**config.mk**
```make
export PLATFORM = asap7
export DESIGN_NAME = uart_tx_arb
export DESIGN_NICKNAME = d
export VERILOG_FILES = /design/src/rtl/uart_tx_arb.sv
export SDC_FILE = /design/constraint.sdc
export NUM_CORES = 1
export LEC_CHECK = 0
export BUFFER_PORTS_ARGS = -buffer_cell BUFx4_ASAP7_75t_R
export CELL_PAD_IN_SITES_DETAIL_PLACEMENT = 1
export CELL_PAD_IN_SITES_GLOBAL_PLACEMENT = 1
export CORE_ASPECT_RATIO = 1.75
export CORE_MARGIN = 1
export CORE_UTILIZATION = 36
export CORNER = TC
export CTS_CLUSTER_DIAMETER = 10
export DETAILED_ROUTE_END_ITERATION = 7
export PLACE_DENSITY = 0.75
export SETUP_SLACK_MARGIN = 10.0
export SLEW_MARGIN = 20
export SYNTH_ARGS = -nofsm -noshare
export SYNTH_HDL_FRONTEND = slang
export SYNTH_SLANG_ARGS = --single-unit
```
**constraint.sdc**
```tcl
# times in ps, capacitances in fF
create_clock -name clk -period 250 [get_ports clk]
set_input_delay 50 -clock clk [delete_from_list [all_inputs] [get_ports clk]]
set_output_delay 50 -clock clk [all_outputs]
set_load 1 [all_outputs]
```
**src/rtl/uart_tx_arb.sv**
```systemverilog
// Round-robin arbiter that hands bytes from N_REQ requesters to a single UART
// transmitter, one frame at a time, with a watchdog on the frame-done handshake.
module uart_tx_arb #(
  parameter  int N_REQ       = 4,
  parameter  int TIMEOUT_CYC = 65535,
  localparam int GW          = (N_REQ > 1) ? $clog2(N_REQ) : 1
) (
  input  logic                 clk,
  input  logic                 rst_n,
  input  logic [N_REQ-1:0]     req_valid,
  input  logic [8*N_REQ-1:0]   req_data,
  output logic [N_REQ-1:0]     req_ready,
  output logic [7:0]           tx_data,
  output logic                 tx_start,
  input  logic                 tx_busy,
  input  logic                 tx_done,
  output logic [GW-1:0]        grant_id,
  output logic                 arb_busy,
  output logic                 timeout_err
);

  typedef enum logic [1:0] {S_IDLE, S_LAUNCH, S_WAIT} state_t;

  localparam logic [GW-1:0] LAST_INIT = GW'(N_REQ - 1);
  localparam logic [15:0]   WD_LAST   = 16'(TIMEOUT_CYC - 1);

  state_t             r_state;
  state_t             w_next;
  logic [GW-1:0]      r_last_gnt;
  logic [GW-1:0]      r_grant_id;
  logic [7:0]         r_tx_data;
  logic               r_tx_start;
  logic [15:0]        r_wdog;

  logic               w_hi_found;
  logic               w_lo_found;
  logic [GW-1:0]      w_hi_idx;
  logic [GW-1:0]      w_lo_idx;
  logic               w_win_found;
  logic [GW-1:0]      w_win_idx;
  logic [N_REQ-1:0]   w_onehot;
  logic [7:0]         w_win_byte;
  logic               w_accept;
  logic               w_timeout;

  // Split the search into indices above last_gnt (searched first) and the
  // wrapped-around remainder; the lowest valid index in each half wins.
  always_comb begin
    w_hi_found = 1'b0;
    w_lo_found = 1'b0;
    w_hi_idx   = '0;
    w_lo_idx   = '0;
    for (int i = N_REQ - 1; i >= 0; i--) begin
      if (req_valid[i]) begin
        if (i > int'(r_last_gnt)) begin
          w_hi_found = 1'b1;
          w_hi_idx   = GW'(i);
        end else begin
          w_lo_found = 1'b1;
          w_lo_idx   = GW'(i);
        end
      end
    end
  end

  assign w_win_found = w_hi_found | w_lo_found;
  assign w_win_idx   = w_hi_found ? w_hi_idx : w_lo_idx;

  always_comb begin
    w_onehot   = '0;
    w_win_byte = 8'h00;
    for (int i = 0; i < N_REQ; i++) begin
      if (w_win_found && (GW'(i) == w_win_idx)) begin
        w_onehot[i] = 1'b1;
        w_win_byte  = req_data[8*i +: 8];
      end
    end
  end

  assign w_accept  = (r_state == S_IDLE) && rst_n && !tx_busy && w_win_found;
  assign req_ready = w_accept ? w_onehot : '0;

  always_comb begin
    w_next    = r_state;
    w_timeout = 1'b0;
    case (r_state)
      S_IDLE: begin
        if (w_accept) w_next = S_LAUNCH;
      end
      S_LAUNCH: begin
        w_next = S_WAIT;
      end
      S_WAIT: begin
        // A done arriving on the expiry cycle still counts as success.
        if (tx_done) begin
          w_next = S_IDLE;
        end else if (r_wdog == WD_LAST) begin
          w_timeout = 1'b1;
          w_next    = S_IDLE;
        end
      end
      default: w_next = S_IDLE;
    endcase
  end

  always_ff @(posedge clk) begin
    if (!rst_n) begin
      r_state    <= S_IDLE;
      r_tx_start <= 1'b0;
      r_tx_data  <= 8'h00;
      r_grant_id <= '0;
      r_last_gnt <= LAST_INIT;
      r_wdog     <= '0;
    end else begin
      r_state    <= w_next;
      r_tx_start <= w_accept;
      if (w_accept) begin
        r_tx_data  <= w_win_byte;
        r_grant_id <= w_win_idx;
        r_last_gnt <= w_win_idx;
      end
      r_wdog <= ((r_state == S_WAIT) && (w_next == S_WAIT)) ? r_wdog + 16'd1 : 16'd0;
    end
  end

  assign tx_data     = r_tx_data;
  assign tx_start    = r_tx_start;
  assign grant_id    = r_grant_id;
  assign arb_busy    = (r_state != S_IDLE);
  assign timeout_err = w_timeout && rst_n;

endmodule

```
# --- Word-level counts from Yosys, hierarchy flattened ---
# Index checks and enable logic that the tools add are counted.
totals:
  out_inout_bits: 17
  in_bits: 40
  regBits: 31
  word_cells: 75
classes:
  n_mux: 43
  reduce_logical: 14
  n_lt_le_gt_ge: 3
  eq_ne: 7
  bitwise: 1
  add_sub_neg: 1
ops:
  columns: ["cell", "n"]
  rows:
  - ["2-bit two-way mux", 17]
  - ["8-bit two-way mux", 4]
  - ["1-bit two-way mux", 20]
  - ["16-bit by 1-bit adder with 16-bit output, second input constant", 1]
  - ["16-bit == test, second input constant", 1]
  - ["1-bit logical AND", 9]
  - ["2-bit case mux with 3 select lines", 1]
  - ["2-bit == test, first input constant", 2]
  - ["2-bit == test, second input constant", 2]
  - ["2-bit > comparator, first input constant", 2]
  - ["2-bit logical NOT", 2]
  - ["4-bit two-way mux", 1]
  - ["1-bit by 2-bit == test with 1-bit output, first input constant", 1]
  - ["2-bit by 1-bit == test with 1-bit output, second input constant", 1]
  - ["1-bit by 2-bit > comparator with 1-bit output, first input constant", 1]
  - ["2-bit AND reduction", 1]
  - ["2-bit nonzero test", 1]
  - ["1-bit logical NOT", 1]
  - ["1-bit OR", 1]

# --- Depth between registers and ports, before layout ---
# Gate-level depths: netlist (run 1).
depth:
  word_depth: 15
  depth_mapped: 7
  mapped_depth_nobuf: 6

# --- Least setup slack after synthesis (run 1) ---
# OpenSTA, ideal clock, no wires.
synth_path:
  kind: "reg2reg"
  from: "register r_wdog[5]"
  to: "register r_wdog[14]"
  t_required_ps: 235.7
  arrival_ps: 260.7
  period_less_slack_ps: 275.0
  setup_time_ps: 14.3
  slack_ps: -25.0
  stages_incl_launch_ff: 6
  n_path_buf: 0
  cell_sequence: "DFFHQNx1 -> OR5x1 -> OR4x2 -> OR3x1 -> XOR2x2 -> AND2x4"
synth_via:
  elab_chain_len: 7
  elab_cells_between_ends: 8
  cone_classes: "add/sub (1); eq/ne (2); mux (3); reduce/logical (2)"
synth_lines:
  columns: ["element", "line_no", "text"]
  rows:
  - ["start, declared", "33", "logic [15:0] r_wdog;"]
  - ["start signal, assigned", "122", "r_wdog <= ((r_state == S_WAIT) && (w_next == S_WAIT)) ? r_wdog + 16'd1 : 16'd0;"]
  - ["16-bit == test", "97", "end else if (r_wdog == WD_LAST) begin"]
  - ["2-bit two-way mux", "97", null]
  - ["2-bit two-way mux", "95", "if (tx_done) begin"]
  - ["2-bit case mux with 3 select lines", "86", "case (r_state)"]
  - ["2-bit == test", "122", null]
  - ["1-bit logical AND", "122", null]
  - ["2-bit AND reduction (no source line)", null, null]
# Parallel ways exist; a longest one is shown, timed or not.
# A chain may end at the register's enable or synchronous reset.

# --- Worst setup path in the final report (run 1) ---
layout_path:
  from: "register r_wdog[8]"
  to: "output timeout_err"
layout_via:
  elab_chain_len: 5
layout_lines:
  columns: ["element", "line_no", "text"]
  rows:
  - ["16-bit == test", "97", null]
  - ["1-bit two-way mux", "97", null]
  - ["1-bit two-way mux", "95", null]
  - ["1-bit two-way mux", "86", null]
  - ["1-bit logical AND", "130", "assign timeout_err = w_timeout && rst_n;"]
  - ["end, declared", "19", "output logic timeout_err"]
# Every way passes these cells.

==> results of run 1 <==
## metrics by stage
step	hold slack [ps]	cell area, um2
3_5_place_dp	59.8	35.3
5_1_grt	39.9	36.9
3_3_place_gp	58.5	35.3
6_report	42.6	36.9
2_1_floorplan	56.4	24.7
4_1_cts	40.9	36.6
## registers in the layout, indices dropped and copies added (netlist names)
name and cells:
r_last_gnt 2, tx_start 1, r_state 1, grant_id 2
tx_data 8, r_wdog 16
## worst min path at each step
stage,to,cells after the start,slack [ps]
5_1_grt,r_last_gnt[0],3,40
3_3_place_gp,grant_id[0],1,59
4_1_cts,r_last_gnt[0],3,41
2_1_floorplan,grant_id[0],1,56
6_report,r_last_gnt[0],3,43
3_5_place_dp,grant_id[0],1,60
## cells by family after synthesis
kind of cell | count (synthesis) | synth area share, %
simple gates | 70 | 27.8
compound gates | 59 | 27.5
buf+inv | 31 | 7.43
flops | 30 | 35.9
xor+xnor | 2 | 1.32
## worst max-delay path, delay by kind of cell (launching register included)
| kind | cells | cell delay (ps) |
|---|---|---|
| buffers and inverters | 2 | 40 |
| DFF | 1 | 58 |
| and+or+nand+nor | 3 | 116 |
## layer usage
layer | vias up | global-route usage (%) | wire length [um]
M4 | 29 | 4.93 | 64
M7 | - | 0 | 0
M2 | 1047 | 10.1 | 159
M1 | 873 | - | -
M6 | 0 | 0 | 0
M5 | 0 | 3.21 | 25
M3 | 90 | 16.5 | 314
## what timing repair did
action / 4_1_cts / 5_1_grt
endpoints found under the setup margin: 30 / 30
gates resized for setup: 17 / 9
setup buffers: 4 / 4
pin swaps: 18 / 17
## cells in the final DEF, fill, tap and decap left out, types with 3 or more instances in the layout
| cell type | instances |
|---|---|
| DFFHQNx1_ASAP7_75t_R | 30 |
| AND2x2_ASAP7_75t_R | 6 |
| OR3x1_ASAP7_75t_R | 6 |
| AO21x1_ASAP7_75t_R | 14 |
| BUFx2_ASAP7_75t_R | 7 |
| INVx1_ASAP7_75t_R | 19 |
| AND2x4_ASAP7_75t_R | 4 |
| OA21x2_ASAP7_75t_R | 23 |
| AND3x1_ASAP7_75t_R | 13 |
| OAI21x1_ASAP7_75t_R | 6 |
| BUFx3_ASAP7_75t_R | 41 |
| OR4x1_ASAP7_75t_R | 3 |
| BUFx4_ASAP7_75t_R | 51 |
| OR5x1_ASAP7_75t_R | 3 |
| OR2x2_ASAP7_75t_R | 5 |
| NOR2x1_ASAP7_75t_R | 4 |
| AO222x2_ASAP7_75t_R | 8 |
| NAND2x1_ASAP7_75t_R | 16 |
| BUFx6f_ASAP7_75t_R | 9 |
## final cells by class
class | instances | area, um2 | area share (%)
Multi-Input combinational cell | 131 | 14.1 | 38.3
Timing Repair Buffer | 103 | 10.3 | 28.0
Sequential cell | 30 | 8.75 | 23.7
Tap cell | 78 | 2.27 | 6.17
Inverter | 20 | 0.904 | 2.45
Clock buffer | 7 | 0.510 | 1.38
## where the power goes
group,leakage [nW],switching (mW),internal [mW]
Combinational,32.6,0.0322,0.0541
Clock,0.477,0.0449,0.0282
Sequential,6.62,0.00238,0.148
Total,39.7,0.0795,0.230
==> results.ini, run 1 <==
[global_routing]
grt_start_max_net_pins = 12
grt_pass1_vias = 2286
grt_first_pass_wirelength_um = 950
grt_util_all_layers_pct = 7.13
globalRoute.totalOverflow = 0

[critical_path]
crit_chain = OR5x1, OR4x2, BUFx6f, NOR3x2, BUFx6f
critical_path.slowest_cell = DFFHQNx1_ASAP7_75t_R
critPathLaunch = r_wdog[8]
critPathArrivalTime_ps = 264
r2r-end = r_wdog[1]
reg2regPathDepth = 9
worstSetupEndpointType = output pin
timing.critical_path.slowest_cell_delay_ps = 58
timing_worst_setup_path_type = register to output pin
critical_path_required_ps = 200
critical_path.startpoint_type = register
worstSetupEndpoint = timeout_err
r2r_slack_ps = -49
path_common_cell = BUFx6f_ASAP7_75t_R
worstPathMaxFanout = 3
worst_r2r_startpoint = r_wdog[8]

[timing]
fmaxAchievable_mhz = 3180
final.setup_skew_ps = 4.50
setup_total_negative_slack_ps = -1073
setup-violations-final = 30
post-route-period-util_pct = 126
grt_setup_unrepaired = yes
hold_violations = 0
worst_pin_slew_ps = 57.1
post-route-min-period_ps = 314
slew_headroom_pct = 82.1
postLayoutSetupSlackWorst_ps = -64.4
timing.final.max_slew_violations = 0

[yosys]
yosysMostFrequentCell = DFFHQNx1_ASAP7_75t_R
ys_top_cells_by_area = DFFHQNx1_ASAP7_75t_R, OA21x2_ASAP7_75t_R, AO222x2_ASAP7_75t_R
synth_ff_type = DFFHQNx1_ASAP7_75t_R
post_synth_instance_area_um2 = 24.3
synth_cells = 192
synth_top_cells_by_count = DFFHQNx1_ASAP7_75t_R, OA21x2_ASAP7_75t_R, INVx1_ASAP7_75t_R
async_flop_share_pct = 0
ys_ff_latch = 30
yosysWarnings = 1
yosys.area.top_type_share_pct = 35.9
synth_cell_type_count = 31
synth_nets = 232
synth-seq-area-share_pct = 35.9
cell_accounting_for_the_most_synthesized_area = DFFHQNx1_ASAP7_75t_R
post_syn_area_per_cell_um2 = 0.127

[die]
die_width_um = 8.21
boundaryPins = 57
vertical_extent_of_the_die_um = 12.9
die-area_um2 = 106
area_of_the_placeable_core_um2 = 64.8
std_cell_rows = 39
initial_utilization_pct = 37.5

[power_and_ir_drop]
p_total_mw = 0.310
powerDensity_mw_per_mm2 = 8390
p_leak_nw = 39.7
max-vdd-ir-drop_uv = 2130

[final_layout]
fill_cell_count = 496
layout-area-overhead-vs-synth_pct = 51.6
fin_util_pct = 56.9
drive_above_1_share_pct = 58.4
finished_layout_cells = 369
num_antenna_cells = 0
design.final.nets = 331

[routing]
drtPass1Iterations = 4
detailedRoute.firstIterationViolations = 25
wl_per_cell_um = 1.53
drcViolationCount = 0
postRouteAntennaNets = 0
route.detailed.vias_per_inst = 5.53
routed-via-count = 2039
final_routed_wirelength_um = 564

[clock_network]
clk_pin_slew_ps = 26
insertion_delay_ps = 50
cts_buffers = 5
clock_sink_count = 30
cts.path.max_buffers = 2
clock_tree.root_cell = BUFx2_ASAP7_75t_R
hold_buffers = 0
tritoncts = done
htree_levels = 2

[placed_design]
routabilityCongestion = 0.543
port_buffers = 56
place_worst_setup_slack_ps = -20.8
place_hpwl_um = 487
post-place-cells = 358

[outcome]
violations = setup timing
outcome = finished, violations left

[min_path]
hold_class = input pin to register
worst_hold_startpoint = rst_n

[flow_run]
max-cap-violations = 0

Power figures use the tool's default switching activity.
==> run 2: changes to the inputs <==
==> constraint.sdc (replaced) <==
# times in ps, capacitances in fF
create_clock -name clk -period 250 [get_ports clk]
set_input_delay 25 -clock clk [delete_from_list [all_inputs] [get_ports clk]]
set_output_delay 25 -clock clk [all_outputs]
set_load 1 [all_outputs]
==> run 2 against run 1 <==
  * The flow still finishes with violations (setup timing)
  * Clock power is 47% higher
  * Sequential cell count stayed put
  * First-iteration DRC count is 40% lower
  * Final area is 2.4% lower
  * Non-clock buffer count is 10 lower
  * Core utilization is 1.4 points lower
  * Fmax is 5.2% higher
  * Worst setup slack better by 16 ps
  * Clock skew is 0.67 ps higher
  * Sequential share of layout area is 0.59 points higher
==> results.ini, run 2 (synthesis gave the netlist of run 1 again) <==
[clock_network]
cts_buffers = 5  ; unchanged
clock_tree.root_cell = BUFx2_ASAP7_75t_R  ; unchanged
clock_sink_count = 30  ; unchanged
insertion_delay_ps = 52  ; was 50 ps
hold_buffers = 0  ; unchanged
clk_pin_slew_ps = 32  ; was 26 ps
tritoncts = done  ; unchanged
htree_levels = 2  ; unchanged
cts.path.max_buffers = 2  ; unchanged

[global_routing]
grt_pass1_vias = 2229  ; was 2286
grt_start_max_net_pins = 12  ; unchanged
grt_first_pass_wirelength_um = 954  ; was 950 um
grt_util_all_layers_pct = 7.20  ; was 7.13%
globalRoute.totalOverflow = 0  ; unchanged

[critical_path]
critical_path.startpoint_type = register  ; unchanged
path_delay_family = simple AND/OR/NAND/NOR gates  ; unchanged
worstPathMaxFanout = 2  ; was 3
timing.critical_path.slowest_cell_delay_ps = 60  ; was 58 ps
critPathArrivalTime_ps = 274  ; was 264 ps
crit_chain = OR5x1, OR4x2, BUFx3, NOR3x1, BUFx4f  ; was OR5x1, OR4x2, BUFx6f, NOR3x2, BUFx6f
worst_r2r_startpoint = r_wdog[9]  ; was r_wdog[8]
critical_path_required_ps = 225  ; was 200 ps
r2r-end = r_wdog[14]  ; was r_wdog[1]
timing_worst_setup_path_type = register to output pin  ; unchanged
critPathBufInv = 2  ; unchanged
critical_path.slowest_cell = DFFHQNx1_ASAP7_75t_R  ; unchanged
reg2regPathDepth = 6  ; was 9
r2r_slack_ps = -41  ; was -49 ps
worstSetupEndpointType = output pin  ; unchanged

[power_and_ir_drop]
max-vdd-ir-drop_uv = 2040  ; was 2130 uV
p_total_mw = 0.339  ; was 0.310 mW
p_leak_nw = 38.6  ; was 39.7 nW
powerDensity_mw_per_mm2 = 9420  ; was 8390 mW/mm2

[die]
vertical_extent_of_the_die_um = 12.9  ; unchanged
initial_utilization_pct = 37.5  ; unchanged
die_width_um = 8.21  ; unchanged
boundaryPins = 57  ; unchanged
std_cell_rows = 39  ; unchanged
area_of_the_placeable_core_um2 = 64.8  ; unchanged
die-area_um2 = 106  ; unchanged

[timing]
postLayoutSetupSlackWorst_ps = -48.7  ; was -64.4 ps
fmaxAchievable_mhz = 3350  ; was 3180 MHz
timing.final.max_slew_violations = 0  ; unchanged
post-route-min-period_ps = 299  ; was 314 ps
final.setup_skew_ps = 5.17  ; was 4.50 ps
worst_pin_slew_ps = 68.3  ; was 57.1 ps
grt_setup_unrepaired = yes  ; unchanged
hold_violations = 0  ; unchanged
setup-violations-final = 28  ; was 30
post-route-period-util_pct = 119  ; was 126%
slew_headroom_pct = 78.6  ; was 82.1%

[final_layout]
design.final.nets = 321  ; was 331
layout-area-overhead-vs-synth_pct = 47.9  ; was 51.6%
finish.instance_area_um2 = 36.0  ; was 36.9 um2
max_ffs_per_register = 16  ; unchanged
max_flop_register = r_wdog  ; unchanged
layout.cells.most_common_list = BUFx4_ASAP7_75t_R, BUFx3_ASAP7_75t_R, DFFHQNx1_ASAP7_75t_R  ; unchanged
drive_above_1_share_pct = 56.4  ; was 58.4%
fin_util_pct = 55.5  ; was 56.9%
num_antenna_cells = 0  ; unchanged
layout_commonest_cell = BUFx4_ASAP7_75t_R  ; unchanged

[min_path]
timing.hold.worst_endpoint = grant_id[1]  ; was r_last_gnt[0]
worstHoldPathCells = 3  ; unchanged
hold_class = input pin to register  ; unchanged
worst_hold_startpoint = rst_n  ; unchanged

[routing]
routed.top_layer = M5  ; unchanged
postRouteAntennaNets = 0  ; unchanged
final_routed_wirelength_um = 598  ; was 564 um
m4_wirelength_um = 31  ; was 64 um
wl_per_cell_um = 1.66  ; was 1.53 um
route.detailed.vias_per_inst = 5.74  ; was 5.53
drcViolationCount = 0  ; unchanged
wl_m3_um = 314  ; unchanged
detailedRoute.firstIterationViolations = 15  ; was 25
routed-via-count = 2066  ; was 2039
drtPass1Iterations = 3  ; was 4
m2Wirelength_um = 203  ; was 159 um

[placed_design]
place_hpwl_um = 483  ; was 487 um
port_buffers = 56  ; unchanged
routabilityCongestion = 0.510  ; was 0.543
dpl_cell_area_um2 = 33.9  ; was 35.3 um2

[outcome]
violations = setup timing  ; unchanged
outcome = finished, violations left  ; unchanged

[flow_run]
max-cap-violations = 0  ; unchanged

[run 2: how the worst max path moves through the flow]
| stage | startpoint | end | slack, ps | cells after the start |
|---|---|---|---|---|
| 3_5_place_dp | r_wdog[9] | r_wdog[14] | -25 | 5 |
| 3_3_place_gp | r_wdog[9] | r_wdog[14] | -22 | 5 |
| 4_1_cts | r_last_gnt[1] | req_ready[3] | -48 | 6 |
| 6_report | r_wdog[9] | timeout_err | -49 | 5 |
| 2_1_floorplan | r_wdog[5] | r_wdog[14] | -25 | 5 |
| 5_1_grt | r_last_gnt[1] | req_ready[2] | -57 | 6 |
[run 2: where the power goes]
group | switching, mW | internal [mW] | total (mW)
sequential | 0.00244 | 0.148 | 0.150
clock | 0.0520 | 0.0552 | 0.107
combinational | 0.0319 | 0.0498 | 0.0817
total | 0.0863 | 0.253 | 0.339
[run 2: area by class of cell]
cell class | count | area [um2]
Fill cell | 490 | 28.8
Multi-Input combinational cell | 131 | 13.9
Timing Repair Buffer | 93 | 9.32
Sequential cell | 30 | 8.75
Tap cell | 78 | 2.27
Inverter | 20 | 0.904
Clock buffer | 7 | 0.773
Clock inverter | 1 | 0.0729
[run 2: what timing repair did]
item | in CTS | in global routing
resized for setup | 10 | 6
pin swaps | 8 | 21
setup buffers | 5 | 6
endpoints found under the setup margin | 30 | 30
[run 2: worst register-to-register path: stages (launching register included)]
cell and delay [ps]:
DFFHQNx1_ASAP7_75t_R 60, OR5x1_ASAP7_75t_R 54, OR4x2_ASAP7_75t_R 51, BUFx6f_ASAP7_75t_R 22
OR3x1_ASAP7_75t_R 37, XOR2x2_ASAP7_75t_R 38, AND2x4_ASAP7_75t_R 18
[run 2: through the flow]
step                setup WS (ps)  hold slack [ps]  instances  setup TNS (ps)
CTS                         -48.0             2.62        355            -490
detailed placement          -24.6             60.0        343           -85.3
floorplan                   -25.0             33.9        192           -74.8
finish                      -48.7             3.09        360            -506
global route                -57.1            0.344        360            -658
global placement            -21.5             59.8        343           -52.3
[run 2: per-layer routing]
metal / vias up / global-route usage [%]
M1: 855 / -
M2: 1075 / 12.4
M3: 87 / 16.2
M4: 49 / 2.21
M5: 0 / 4.21
M6: 0 / 0
M7: - / 0
